$ cat src/rtl/apb_slv_ctrl_pkg.sv
// Shared APB-side widths, status record and helpers for the bridge's slave controller.
// Latency: n/a (types and constants only).
// Backpressure: n/a.
package apb_slv_ctrl_pkg;

    localparam int PADDR_WIDTH       = 32;
    localparam int APB_DATA_WIDTH    = 32;
    localparam int APB_SLV_IDX_WIDTH = 2;
    localparam int ERR_CNT_WIDTH     = 8;

    // Software-visible sticky error status.
    typedef struct packed {
        logic [ERR_CNT_WIDTH-1:0] err_cnt;
        logic [PADDR_WIDTH-1:0]   err_addr;
        logic                     to_flag;
    } stat_t;

    // Increment that holds at all-ones instead of wrapping.
    function automatic logic [ERR_CNT_WIDTH-1:0] sat_inc(input logic [ERR_CNT_WIDTH-1:0] v);
        return (&v) ? v : v + 1'b1;
    endfunction

endpackage

$ cat src/rtl/apb_slv_ctrl_if.sv
// Bundles the bridge-facing and slave-facing APB signals of the slave controller.
// Latency: n/a (wires only).
// Backpressure: pready_x / pready_s carry the APB wait-state handshake.
//
// Ports (modport slave = controller view):
//   bridge side : psel_en, penable, paddr (in); pready_x, pslverr_x, prdata_x (out)
//   slave side  : psel_s, penable_s (out); pready_s, pslverr_s, prdata_s (in, slave i at [i*W +: W])
interface apb_slv_ctrl_if #(
    parameter int SLV_NUM = 4
) ();
    import apb_slv_ctrl_pkg::*;

    logic                              psel_en;
    logic                              penable;
    logic [PADDR_WIDTH-1:0]            paddr;
    logic                              pready_x;
    logic                              pslverr_x;
    logic [APB_DATA_WIDTH-1:0]         prdata_x;
    logic [SLV_NUM-1:0]                psel_s;
    logic                              penable_s;
    logic [SLV_NUM-1:0]                pready_s;
    logic [SLV_NUM-1:0]                pslverr_s;
    logic [SLV_NUM*APB_DATA_WIDTH-1:0] prdata_s;

    // Bridge plus attached slaves: everything that surrounds the controller.
    modport master (
        output psel_en, penable, paddr, pready_s, pslverr_s, prdata_s,
        input  pready_x, pslverr_x, prdata_x, psel_s, penable_s
    );

    // The controller itself.
    modport slave (
        input  psel_en, penable, paddr, pready_s, pslverr_s, prdata_s,
        output pready_x, pslverr_x, prdata_x, psel_s, penable_s
    );

endinterface

$ cat src/rtl/apb_slv_ctrl_timeout_cnt.sv
// Saturating counter of access-phase cycles spent waiting on a slave.
// Latency: expire is combinational from the registered count.
// Backpressure: none; counts while inc is high, clr has priority.
//
// Ports: hclk, hreset_n (sync, active-low), clr, inc, expire.
module apb_timeout_cnt #(
    parameter int TIMEOUT_CYC = 16
) (
    input  logic hclk,
    input  logic hreset_n,
    input  logic clr,
    input  logic inc,
    output logic expire
);

    generate
        if (TIMEOUT_CYC > 0) begin : g_on
            localparam int CNT_W = $clog2(TIMEOUT_CYC + 1);
            localparam logic [CNT_W-1:0] CNT_MAX = CNT_W'(TIMEOUT_CYC);
            localparam logic [CNT_W-1:0] CNT_EXP = CNT_W'(TIMEOUT_CYC - 1);

            logic [CNT_W-1:0] to_cnt;

            always_ff @(posedge hclk) begin
                if (!hreset_n || clr) begin
                    to_cnt <= '0;
                end else if (inc && (to_cnt != CNT_MAX)) begin
                    to_cnt <= to_cnt + 1'b1;
                end
            end

            // Count equals TIMEOUT_CYC-1 during the TIMEOUT_CYC-th waiting cycle.
            assign expire = (to_cnt == CNT_EXP);
        end else begin : g_off
            logic unused_inputs;
            assign unused_inputs = &{1'b0, hclk, hreset_n, clr, inc};
            assign expire        = 1'b0;
        end
    endgenerate

endmodule

$ cat src/rtl/apb_slv_ctrl.sv
// APB-side controller of the AHB-to-APB bridge: decodes paddr to a slave select,
// tracks setup/access, returns the slave response and keeps sticky error status.
// Latency: zero added wait states; response path is combinational from the slave.
// Backpressure: slave pready_s is passed through; an unmapped address or a slave
// that stalls for TIMEOUT_CYC access cycles is completed with an error instead.
//
// Ports: hclk, hreset_n (sync, active-low), bus (apb_slv_ctrl_if.slave),
//        stat_clr (in), err_cnt / err_addr / to_flag (status out).
module apb_slv_ctrl
    import apb_slv_ctrl_pkg::*;
#(
    parameter int SLV_NUM      = 4,
    parameter int SLV_ADDR_LSB = 12,
    parameter int TIMEOUT_CYC  = 16
) (
    input  logic                     hclk,
    input  logic                     hreset_n,
    apb_slv_ctrl_if.slave            bus,
    input  logic                     stat_clr,
    output logic [ERR_CNT_WIDTH-1:0] err_cnt,
    output logic [PADDR_WIDTH-1:0]   err_addr,
    output logic                     to_flag
);

    localparam logic [1:0] ST_IDLE   = 2'd0;
    localparam logic [1:0] ST_SETUP  = 2'd1;
    localparam logic [1:0] ST_ACCESS = 2'd2;

    logic [1:0]                   state;
    logic [1:0]                   state_nxt;
    logic [APB_SLV_IDX_WIDTH-1:0] idx;
    logic                         upper_zero;
    logic                         mapped;
    logic                         access_en;
    logic                         sel_rdy;
    logic                         sel_err;
    logic [APB_DATA_WIDTH-1:0]    sel_dat;
    logic                         rsp_rdy;
    logic                         rsp_err;
    logic [APB_DATA_WIDTH-1:0]    rsp_dat;
    logic                         to_hit;
    logic                         expire;
    logic                         err_done;
    stat_t                        stat_q;

    // ---------------- address decode ----------------
    assign idx        = bus.paddr[SLV_ADDR_LSB +: APB_SLV_IDX_WIDTH];
    assign upper_zero = ((bus.paddr >> (SLV_ADDR_LSB + APB_SLV_IDX_WIDTH)) == '0);
    assign mapped     = upper_zero && (32'(idx) < SLV_NUM);

    // Slave response mux; an out-of-range index never reaches a slave vector bit.
    always_comb begin
        sel_rdy = 1'b0;
        sel_err = 1'b0;
        sel_dat = '0;
        for (int i = 0; i < SLV_NUM; i++) begin
            if (32'(idx) == i) begin
                sel_rdy = bus.pready_s[i];
                sel_err = bus.pslverr_s[i];
                sel_dat = bus.prdata_s[i*APB_DATA_WIDTH +: APB_DATA_WIDTH];
            end
        end
    end

    always_comb begin
        bus.psel_s = '0;
        for (int i = 0; i < SLV_NUM; i++) begin
            bus.psel_s[i] = bus.psel_en && mapped && (state != ST_IDLE) && (32'(idx) == i);
        end
    end

    assign bus.penable_s = bus.penable && mapped && (state == ST_ACCESS);

    // ---------------- completion ----------------
    assign access_en = (state == ST_ACCESS) && bus.penable;

    // Priority: unmapped error, then slave ready, then timeout. A slave that
    // answers in the expiring cycle wins, so no timeout is recorded then.
    always_comb begin
        rsp_rdy = 1'b0;
        rsp_err = 1'b0;
        rsp_dat = '0;
        to_hit  = 1'b0;
        if (access_en) begin
            if (!mapped) begin
                rsp_rdy = 1'b1;
                rsp_err = 1'b1;
            end else if (sel_rdy) begin
                rsp_rdy = 1'b1;
                rsp_err = sel_err;
                rsp_dat = sel_dat;
            end else if (expire) begin
                rsp_rdy = 1'b1;
                rsp_err = 1'b1;
                to_hit  = 1'b1;
            end
        end
    end

    assign bus.pready_x  = rsp_rdy;
    assign bus.pslverr_x = rsp_err;
    assign bus.prdata_x  = rsp_dat;
    assign err_done      = rsp_rdy && rsp_err;

    // ---------------- transfer FSM ----------------
    always_comb begin
        state_nxt = state;
        case (state)
            ST_IDLE:   if (bus.psel_en && !bus.penable) state_nxt = ST_SETUP;
            ST_SETUP:  if (!bus.psel_en)                state_nxt = ST_IDLE;
                       else if (bus.penable)            state_nxt = ST_ACCESS;
            ST_ACCESS: if (!bus.psel_en || rsp_rdy)     state_nxt = ST_IDLE;
            default:                                    state_nxt = ST_IDLE;
        endcase
    end

    always_ff @(posedge hclk) begin
        if (!hreset_n) begin
            state <= ST_IDLE;
        end else begin
            state <= state_nxt;
        end
    end

    apb_timeout_cnt #(
        .TIMEOUT_CYC (TIMEOUT_CYC)
    ) u_timeout_cnt (
        .hclk     (hclk),
        .hreset_n (hreset_n),
        .clr      (state != ST_ACCESS),
        .inc      ((state == ST_ACCESS) && !rsp_rdy),
        .expire   (expire)
    );

    // ---------------- sticky status ----------------
    // A clear coinciding with an error is applied first, so the new error
    // is the first thing recorded after the clear.
    always_ff @(posedge hclk) begin
        if (!hreset_n) begin
            stat_q <= '0;
        end else if (err_done) begin
            stat_q.err_cnt  <= sat_inc(stat_clr ? '0 : stat_q.err_cnt);
            stat_q.err_addr <= bus.paddr;
            stat_q.to_flag  <= (stat_clr ? 1'b0 : stat_q.to_flag) | to_hit;
        end else if (stat_clr) begin
            stat_q <= '0;
        end
    end

    assign err_cnt  = stat_q.err_cnt;
    assign err_addr = stat_q.err_addr;
    assign to_flag  = stat_q.to_flag;

endmodule

$ cat src/flat_wrapper.sv
// flat-port wrapper written by rule: the top's interface ports become plain ports
module apb_slv_ctrl_flat import apb_slv_ctrl_pkg::*;
#(
    parameter int SLV_NUM      = 4,
    parameter int SLV_ADDR_LSB = 12,
    parameter int TIMEOUT_CYC  = 16
)
  (hclk, hreset_n, stat_clr, err_cnt, err_addr, to_flag, bus_psel_en, bus_penable, bus_paddr, bus_pready_s, bus_pslverr_s, bus_prdata_s, bus_pready_x, bus_pslverr_x, bus_prdata_x, bus_psel_s, bus_penable_s);
  apb_slv_ctrl_if #(.SLV_NUM(SLV_NUM)) bus_i ();
  input  logic hclk;
  input  logic hreset_n;
  input  logic stat_clr;
  output logic [ERR_CNT_WIDTH-1:0] err_cnt;
  output logic [PADDR_WIDTH-1:0] err_addr;
  output logic to_flag;
  input wire logic [$bits(bus_i.psel_en)-1:0] bus_psel_en;
  input wire logic [$bits(bus_i.penable)-1:0] bus_penable;
  input wire logic [$bits(bus_i.paddr)-1:0] bus_paddr;
  input wire logic [$bits(bus_i.pready_s)-1:0] bus_pready_s;
  input wire logic [$bits(bus_i.pslverr_s)-1:0] bus_pslverr_s;
  input wire logic [$bits(bus_i.prdata_s)-1:0] bus_prdata_s;
  output wire logic [$bits(bus_i.pready_x)-1:0] bus_pready_x;
  output wire logic [$bits(bus_i.pslverr_x)-1:0] bus_pslverr_x;
  output wire logic [$bits(bus_i.prdata_x)-1:0] bus_prdata_x;
  output wire logic [$bits(bus_i.psel_s)-1:0] bus_psel_s;
  output wire logic [$bits(bus_i.penable_s)-1:0] bus_penable_s;
  assign bus_i.psel_en = bus_psel_en;
  assign bus_i.penable = bus_penable;
  assign bus_i.paddr = bus_paddr;
  assign bus_i.pready_s = bus_pready_s;
  assign bus_i.pslverr_s = bus_pslverr_s;
  assign bus_i.prdata_s = bus_prdata_s;
  assign bus_pready_x = bus_i.pready_x;
  assign bus_pslverr_x = bus_i.pslverr_x;
  assign bus_prdata_x = bus_i.prdata_x;
  assign bus_psel_s = bus_i.psel_s;
  assign bus_penable_s = bus_i.penable_s;
  apb_slv_ctrl #(.SLV_NUM(SLV_NUM), .SLV_ADDR_LSB(SLV_ADDR_LSB), .TIMEOUT_CYC(TIMEOUT_CYC)) u_core (.hclk(hclk), .hreset_n(hreset_n), .bus(bus_i), .stat_clr(stat_clr), .err_cnt(err_cnt), .err_addr(err_addr), .to_flag(to_flag));
endmodule
$ cat config.mk
export PLATFORM = ihp-sg13g2
export DESIGN_NAME = apb_slv_ctrl_flat
export DESIGN_NICKNAME = d
export VERILOG_FILES = /design/src/rtl/apb_slv_ctrl_pkg.sv /design/src/rtl/apb_slv_ctrl_if.sv /design/src/rtl/apb_slv_ctrl_timeout_cnt.sv /design/src/rtl/apb_slv_ctrl.sv /design/src/flat_wrapper.sv
export SDC_FILE = /design/constraint.sdc
export NUM_CORES = 1
export LEC_CHECK = 0
export ABC_AREA = 1
export BUFFER_PORTS_ARGS = -buffer_cell sg13g2_buf_4
export CAP_MARGIN = 10
export CORE_MARGIN = 18
export CORE_UTILIZATION = 40
export CTS_BUF_LIST = sg13g2_buf_4 sg13g2_buf_8
export CTS_CLUSTER_DIAMETER = 60
export DETAILED_ROUTE_END_ITERATION = 16
export GPL_TIMING_DRIVEN = 0
export PLACE_DENSITY_LB_ADDON = 0.15
export SYNTH_ARGS = -nofsm -noshare
export SYNTH_HDL_FRONTEND = slang
export SYNTH_SLANG_ARGS = --single-unit
$ cat constraint.sdc
create_clock -name hclk -period 1.3 [get_ports hclk]
set_input_delay 0.13 -clock hclk [delete_from_list [all_inputs] [get_ports hclk]]
set_output_delay 0.13 -clock hclk [all_outputs]
set_load 0.005 [all_outputs]
---- Word-level counts from Yosys, hierarchy flattened ----
Cells that the tools add are included.
storage, ports and cells
  word-level logic and storage cells ...... 80
  flip-flop bits (word level) ............. 48
  output and inout bits ................... 80
operators by class
  multiplexer cells ....................... 35
  add/subtract/negate cells ............... 2
  equality and inequality tests ........... 11
  bitwise gates (word level) .............. 1
  reductions and logical operators ........ 26
operator list
  kind                   number
  $mux W32               7
  $mux W41               2
  $logic_not A32 Y1      1
  $mux W1                19
  $mux W8                2
  $logic_and A1 B1 Y1    13
  $add A8 B1 Y8 const B  1
  $mux W2                4
  $reduce_and A8 Y1      1
  $eq A2 B2 Y1 const B   3
  $pmux W2 S3            1
  $add A5 B1 Y5 const B  1
  $eq A5 B4 Y1 const B   1
  $ne A5 B5 Y1 const B   1
  $eq A2 B1 Y1 const B   2
  $logic_not A1 Y1       4
  $logic_not A2 Y1       2
  $ne A2 B2 Y1 const B   2
  $reduce_bool A2 Y1     2
  $ne A3 B3 Y1 const B   1
  $reduce_and A3 Y1      1
  $logic_or A1 B1 Y1     2
  $ne A2 B1 Y1 const B   1
  $or A1 B1 Y1           1

---- Longest topological paths before layout ----
Gate-level depths: netlist of the first run.
  word-level depth ........................ 11
  depth in mapped cells ................... 14
  gate-level depth less buffers ........... 12

---- Modules after synthesis ----
From an unflattened synthesis of the first run, not the netlist that was laid out.
unflattened totals
  cells, all modules ...................... 440
  area total of the unflattened synthesis .. 5945.1 µm²
modules (own cells, without submodules)
  module           cells an instance  area an instance (µm²)  sequential area each (µm²)  times used
  apb_slv_ctrl     403                5420.8                  2106.5                      1
  apb_timeout_cnt  37                 524.4                   244.9                       1

---- Worst setup path before layout of the first run ----
OpenSTA, ideal clock, no wires.
  path kind ............................... register to register
  start ................................... register u_core.u_timeout_cnt.g_on.to_cnt[0]
  end ..................................... register u_core.err_cnt[3] (netlist name)
  path slack .............................. 0.094 ns
  setup time .............................. 0.127 ns
  stages on the path, launching flop included .. 12
  arrival time ............................ 1.079 ns
  path through ............................ dfrbpq_1 -> nand2_2 -> nor2_2 -> nand3_1 -> inv_1 -> nor2_1 -> nand2_2 -> nand2_2 -> nor2_2 -> buf_8 -> nand2_2 -> a21oi_2
on the way
  cells in the longest elaborated chain, start to end .. 7
RTL lines
  what                                                   line                            source
  start, declared                                        apb_slv_ctrl_timeout_cnt.sv:22  logic [CNT_W-1:0] to_cnt;
  start signal, assigned                                 apb_slv_ctrl_timeout_cnt.sv:28  to_cnt <= to_cnt + 1'b1;
  $eq A5 B4 Y1 (*)                                       apb_slv_ctrl_timeout_cnt.sv:33  assign expire = (to_cnt == CNT_EXP);
  $mux W1 (*)                                            apb_slv_ctrl.sv:92              end else if (expire) begin
  $mux W1                                                apb_slv_ctrl.sv:88              end else if (sel_rdy) begin
  $mux W1                                                apb_slv_ctrl.sv:85              if (!mapped) begin
  $mux W1                                                apb_slv_ctrl.sv:84              if (access_en) begin
  $logic_and A1 B1 Y1 (*)                                apb_slv_ctrl.sv:103             assign err_done = rsp_rdy && rsp_err;
  $mux W41 / $reduce_bool A2 Y1 (equally long branches)  --
Mark *: on every way between the ends. The rest lies on a longest branch, timed or not.
A chain may end at the register's enable or synchronous reset.

---- Worst setup path in the final report of the first run ----
  start ................................... register u_core.u_timeout_cnt.g_on.to_cnt[1]
  end ..................................... register u_core.err_addr[24] (netlist name)
on the way
  cells in the longest elaborated chain, start to end .. 7
RTL lines
  what                                                   line
  $eq A5 B4 Y1 (*)                                       apb_slv_ctrl_timeout_cnt.sv:33
  $mux W1 (*)                                            apb_slv_ctrl.sv:92
  $mux W1                                                apb_slv_ctrl.sv:88
  $mux W1                                                apb_slv_ctrl.sv:85
  $mux W1                                                apb_slv_ctrl.sv:84
  $logic_and A1 B1 Y1 (*)                                apb_slv_ctrl.sv:103
  $mux W41 / $reduce_bool A2 Y1 (equally long branches)  --
Marks and branches as above.

==> results of run 1 <==
-- per-stage QoR --
| stage | instance area [um^2] | utilization, % | instances | setup TNS [ps] | setup slack [ps] |
|---|---|---|---|---|---|
| floorplan | 6610 | - | 488 | 0 | 94.1 |
| global placement | 10200 | 67.8 | 738 | -9870 | -187 |
| CTS | 11200 | 74.2 | 805 | -878 | -54.2 |
| global route | 11700 | 77.5 | 816 | -9360 | -181 |
| finish | 11700 | 77.5 | 816 | -4240 | -93.3 |
| detailed placement | 10500 | 69.3 | 769 | -25000 | -571 |
-- cell type report --
class                   count  area (um^2)  share of cell area, %
flip-flops and latches     48         2360                   20.2
clock buffers               9          131                   1.12
multi-input cells         336         3620                   31.0
repair buffers            320         4650                   39.8
plain buffers              32          445                   3.80
inverters                  23          142                   1.21
tie cells                  48          348                   2.98
-- routing by layer --
layer | share of wire [%] | vias to the layer above | GRT usage (%)
Metal5 | 0.49 | - | 0.204
Metal4 | 5.7 | 10 | 0.823
Metal3 | 44 | 190 | 19.8
Metal2 | 50 | 2236 | 31.2
Metal1 | - | 2316 | -
-- where the power goes --
part	switching (W)	total [W]	internal (W)
clock network	0.000341	0.000596	0.000256
registers	0.00000230	0.00200	0.00200
logic	0.000244	0.000567	0.000323
total	0.000587	0.00316	0.00258
-- cells by family (layout without fill, tap and decap cells) --
group	Yosys count	after routing	share of synthesized area [%]
AND/OR/NAND/NOR	184	184	27.1
AO/OA/AOI/OAI	150	150	26.7
buffers and inverters	56	384	8.11
other	1	48	0.116
XOR/XNOR	2	2	0.463
flip-flops	48	48	37.5
-- placed cells by master, fill, tap and decap left out --
master,n
a22oi_1,67
buf_16,8
nor2_1,26
nor3_2,4
nor2b_2,4
o21ai_1,9
inv_4,1
nand4_1,6
a21oi_2,67
dfrbpq_1,44
dfrbpq_2,4
a21oi_1,7
xnor2_1,2
nand3_1,46
nand2_1,24
nor2b_1,9
inv_1,16
nand2_2,50
and2_1,1
buf_2,6
nor2_2,13
inv_2,6
buf_1,66
nor3_1,1
buf_4,253
buf_8,28
tiehi,48
-- worst min path at each step --
stage	cells past startpoint	end	slack [ps]	from
floorplan	2	u_core.err_cnt[0]	220	hreset_n
global placement	2	u_core.u_timeout_cnt.g_on.to_cnt[4]	300	u_core.u_timeout_cnt.g_on.to_cnt[4]
detailed placement	2	u_core.err_addr[27]	300	u_core.err_addr[27]
CTS	3	u_core.err_addr[2]	60	bus_paddr[2]
global route	3	u_core.err_addr[2]	50	bus_paddr[2]
finish	3	u_core.err_addr[2]	70	bus_paddr[2]
-- worst min-delay path, cell delays in order --
cell and delay (ps):
buf_4 60, nand2_2 30, a21oi_2 50
-- flip-flops by register name, indices dropped and copies added (netlist names) --
register,cells
u_core.state,2
u_core.err_addr,32
u_core.err_cnt,8
u_core.to_flag,1
u_core.u_timeout_cnt.g_on.to_cnt,5
-- repair_timing --
| action | in CTS | in global routing |
|---|---|---|
| setup endpoints to repair | 72 | 82 |
| resized for setup | 68 | 55 |
| pin swaps | 9 | 11 |
| setup buffers | 29 | 15 |
| cloned | 0 | 0 |
==> qor.yml, run 1 <==
status:
  run_status: "finished with violations"
  violations: "setup timing"
finish:
  drive_above_1_share_pct: 54.4
  syn_to_final_growth_pct: 86.7
  nets: 991
  antenna-diode-count: 0
  fill_cells: 625
critical_path:
  crit_path_top_delay_cell: "dfrbpq_2"
  path_common_cell: "nand2_2"
  crit_buf_inv: 6
  crit_start: "u_core.u_timeout_cnt.g_on.to_cnt[1]"
  worstPathMaxFanout: 8
  path_depth: 15
  setup.worst_path.end_class: "flop"
  cp.required_ps: 1400
  reg2reg_from: "u_core.u_timeout_cnt.g_on.to_cnt[1]"
  reg2reg_to: "u_core.err_addr[24]"
  worst_r2r_path_depth: 15
  critPathLaunchType: "flop"
  critPathKind: "reg -> reg"
  crit_arrival_ps: 1490
  crit_path_end: "u_core.err_addr[24]"
  reg2reg_slack_ps: -90
  crit_chain: "nand2_2, nor2_2, nand3_1, buf_2, inv_2, nor2_2, nand2_2, nand2_2, nor2_2, buf_8, buf_16, buf_2, buf_8, nand2_2, a21oi_2"
  max_stage_delay_ps: 210
  cpLargestDelayFamily: "buffers and inverters"
synthesis:
  netlist_instances: 441
  ys_dominant_reg_cell: "dfrbpq_1"
  yosysSeqAreaShare_pct: 37.5
  synth_area_leader_cell: "dfrbpq_1"
  ys_ff_latch: 48
  synth_most_common_cell: "a22oi_1"
  ys_warn_count: 1
  yosys-top-cells-area: "dfrbpq_1 38%, a22oi_1 12%, a21oi_2 8.1%"
  synth_top_area_share_pct: 37.5
  synth_cell_types: 23
  avgSynthCellArea_um2: 14.2
  synthTopCellsByCount: "67 x a22oi_1, 48 x dfrbpq_1, 46 x nand3_1"
  netlist_area_um2: 6270
power_and_ir_drop:
  powerDensity_nw_per_um2: 270
  p_leak_nw: 340
  p_total_w: 0.00316
  ir_drop_mv: 4.11
sta:
  setup_viol: 68
  maxSlewHeadroom_pct: 88.1
  max_freq_mhz: 718
  postLayoutSetupSlackWorst_ps: -93.3
  rsz0062_at_grt: "yes"
  slew_violations: 0
  period_minus_slack_ps: 1390
  fanout_violations: 0
  worst_pin_slew_ps: 297
  fin_crit_sh_pct: 107
  finalHoldViolCount: 0
  hold-worst-slack_ps: 69.2
  worst_clock_skew_ps: 6.88
clocking:
  htreeDepth: 3
  root_buffer: "buf_4"
  cts_buffer_depth: 2
  cts_tree: "done"
  cts_made_buffers: 9
  clk_latency_ps: 230
  clk_pin_slew_ps: 50
  cts_sinks: 48
  cts_hold_buf: 0
grt:
  overflow: 0
  grt_max_degree: 9
  grt_pass1_vias: 4645
  antenna_found_initial: 0
  track_usage_pct: 12.7
  grt_pass1_wl_mm: 36.4
route:
  routed_via_density: 5.82
  drt-wirelength-per-cell_um: 31.5
  vias: 4752
  drt_drc_violations_left: 0
  wl_metal4_mm: 1.46
  drt_iter0_markers: 360
  wl_metal2_mm: 12.8
  wl_metal3_mm: 11.4
  dr.pass1.iters: 4
  drt_wl_total_mm: 25.7
  ant_nets: 0
die:
  start_util_pct: 41.5
  ioPinCount: 253
  die_y_um: 161
  taps: 0
  rows: 32
  dieWidth_um: 161
  design.core.area_um2: 15100
  dieArea_um2: 26000
place:
  place_hpwl_mm: 20.9
  port_buffers: 250
  place_congestion: 0.631
min_path:
  hp-class: "in -> reg"
job:
  drv_cap: 0
Note: power is estimated with default switching activity, not from simulation.
==> run 2, diff against run 1 <==
Settings changed: REMOVE_ABC_BUFFERS set to 1.
==> run 2 against run 1 <==
  * The flow still finishes with violations (setup timing)
  * Cell count down 0.74%
  * Sequential power is essentially flat
  * Final area fell by 0.47%
  * Largest power group unchanged
==> qor.yml, run 2 (synthesized netlist as in run 1, its figures left out) <==
route:
  drt_drc_violations_left: 0  # unchanged
  wl_metal4_mm: 1.50  # +3.3%
  wl_metal3_mm: 9.91  # -13%
  drt_wl_total_mm: 25.0  # -2.8%
  routed_via_density: 5.82  # about the same
  dr.pass1.iters: 4  # unchanged
  ant_nets: 0  # unchanged
  wl_metal2_mm: 13.6  # +6.3%
  drt_iter0_markers: 369  # +2.5%
  vias: 4718  # -0.72%
  drt-wirelength-per-cell_um: 30.9  # -2.1%
grt:
  antenna_found_initial: 0  # unchanged
  grt_max_degree: 9  # unchanged
  track_usage_pct: 12.3  # -0.39 points
  grt_pass1_vias: 4444  # -4.3%
  overflow: 0  # unchanged
  grt_pass1_wl_mm: 35.3  # -3.1%
clocking:
  clk_latency_ps: 230  # about the same
  cts_tree: "done"
  cts_made_buffers: 9  # unchanged
  clk_pin_slew_ps: 50  # about the same
  htreeDepth: 3  # unchanged
  root_buffer: "buf_4"
  cts_hold_buf: 0  # unchanged
  cts_sinks: 48  # unchanged
  cts_buffer_depth: 2  # unchanged
die:
  dieWidth_um: 161  # unchanged
  design.core.area_um2: 15100  # unchanged
  taps: 0  # unchanged
  ioPinCount: 253  # unchanged
  die_y_um: 161  # unchanged
  start_util_pct: 41.5  # unchanged
  dieArea_um2: 26000  # unchanged
  rows: 32  # unchanged
sta:
  postLayoutSetupSlackWorst_ps: -4.38  # +88.9 ps
  setup_tns_ps: -6.66  # +4230 ps
  worst_clock_skew_ps: 4.48  # -2.39 ps
  max_freq_mhz: 767  # +6.8%
  slew_violations: 0  # unchanged
  worst_pin_slew_ps: 307  # +9.90 ps
  setup_viol: 2  # -97%
  maxSlewHeadroom_pct: 87.7  # -0.39 points
  fin_crit_sh_pct: 100  # -6.8 points
  finalHoldViolCount: 0  # unchanged
  rsz0062_at_grt: "yes"
  period_minus_slack_ps: 1300  # -88.9 ps
  fanout_violations: 0  # unchanged
finish:
  fill_cells: 617  # -1.3%
  largestRegisters: "u_core.err_addr: 32 flops, u_core.err_cnt: 8 flops, u_core.u_timeout_cnt.g_on.to_cnt: 5 flops"
  multiInputGateArea_um2: 3640  # +0.50%
  stdcell_area_um2: 11600  # -0.47%
  syn_to_final_growth_pct: 85.8
  largest_register_ffs: 32  # unchanged
  regArea_um2: 2360  # +0.15%
  antenna-diode-count: 0  # unchanged
  final_common_cell: "buf_4"
  final_cell_mix: "256 x buf_4, 69 x a21oi_2, 67 x a22oi_1"
  regMostFlops: "u_core.err_addr"
  nets: 985  # -0.61%
  final_util_pct: 77.2  # -0.36 points
  drive_above_1_share_pct: 56.4  # +2.0 points
power_and_ir_drop:
  p_leak_nw: 346  # +1.9%
  powerDensity_nw_per_um2: 270  # -0.14%
  p_total_w: 0.00314  # -0.60%
  ir_drop_mv: 7.23  # +76%
min_path:
  hp-class: "in -> reg"
status:
  run_status: "finished with violations"
  violations: "setup timing"
place:
  place_hpwl_mm: 20.5  # -2.0%
  port_buffers: 252  # +0.80%
  place_area_um2: 10300  # -1.7%
  place_congestion: 0.601  # -4.7%
job:
  drv_cap: 0  # unchanged
critical_path:
  setup.worst_path.end_class: "flop"
  reg2reg_slack_ps: -4  # +90 ps
  critPathKind: "reg -> reg"
  crit_arrival_ps: 1420  # -70 ps
  cp.required_ps: 1410  # about the same
  worstPathMaxFanout: 8  # unchanged
  critPathLaunchType: "flop"
==> run 2: cell count changes in the layout (fill, tap and decap cells not counted), sizes merged <==
cell  change
buf       -6
==> run 2: final timing paths <==
check                                           start                 end  cells past startpoint
setup / recovery  u_core.u_timeout_cnt.g_on.to_cnt[0]   u_core.err_cnt[6]                     14
setup reg to reg  u_core.u_timeout_cnt.g_on.to_cnt[0]   u_core.err_cnt[6]                     14
hold / removal                           bus_paddr[6]  u_core.err_addr[6]                      3
hold reg to reg                    u_core.err_addr[1]  u_core.err_addr[1]                      2
==> run 2: critical path: stages, from the launching register on <==
cell	delay [ps]
dfrbpq_2	200
nand2_2	60
nor2_2	60
nand3_1	120
buf_2	120
nand2_2	40
nor2_2	30
nor2b_2	70
nand2_2	90
buf_8	100
buf_16	80
buf_16	70
nor2_2	60
a21oi_2	40
nor2_2	50
==> run 2: timing repair <==
item | in CTS | in global routing
resized for setup | 68 | 91
setup endpoints to repair | 73 | 84
setup buffers | 24 | 24
pin swaps | 8 | 20
==> run 2: layout make-up <==
class,instances,area share (%)
Clock buffer,9,1.12
Inverter,23,1.25
Multi-Input combinational cell,336,31.3
Sequential cell,48,20.3
Tie cell,48,2.99
Timing Repair Buffer,346,43.1
==> run 2: power breakdown <==
group	switching [W]	total, W	internal [W]
clock network	0.000326	0.000582	0.000255
registers	0.00000304	0.00200	0.00200
logic	0.000236	0.000560	0.000324
==> run 2: metal layers <==
layer	track usage [%]	share of wire [%]
Metal2	32.9	54
Metal3	17.6	40
Metal5	0	0
Metal4	0.631	6.0
==> run 2: per-stage QoR <==
stage,hold WS (ps),cells,worst slack (ps)
final,70.9,810,-4.38
after global routing,30.9,810,-103
after CTS,55.4,793,-61.4
after detailed placement,306,761,-638
after global placement,298,707,-1300
after floorplan,217,455,-576
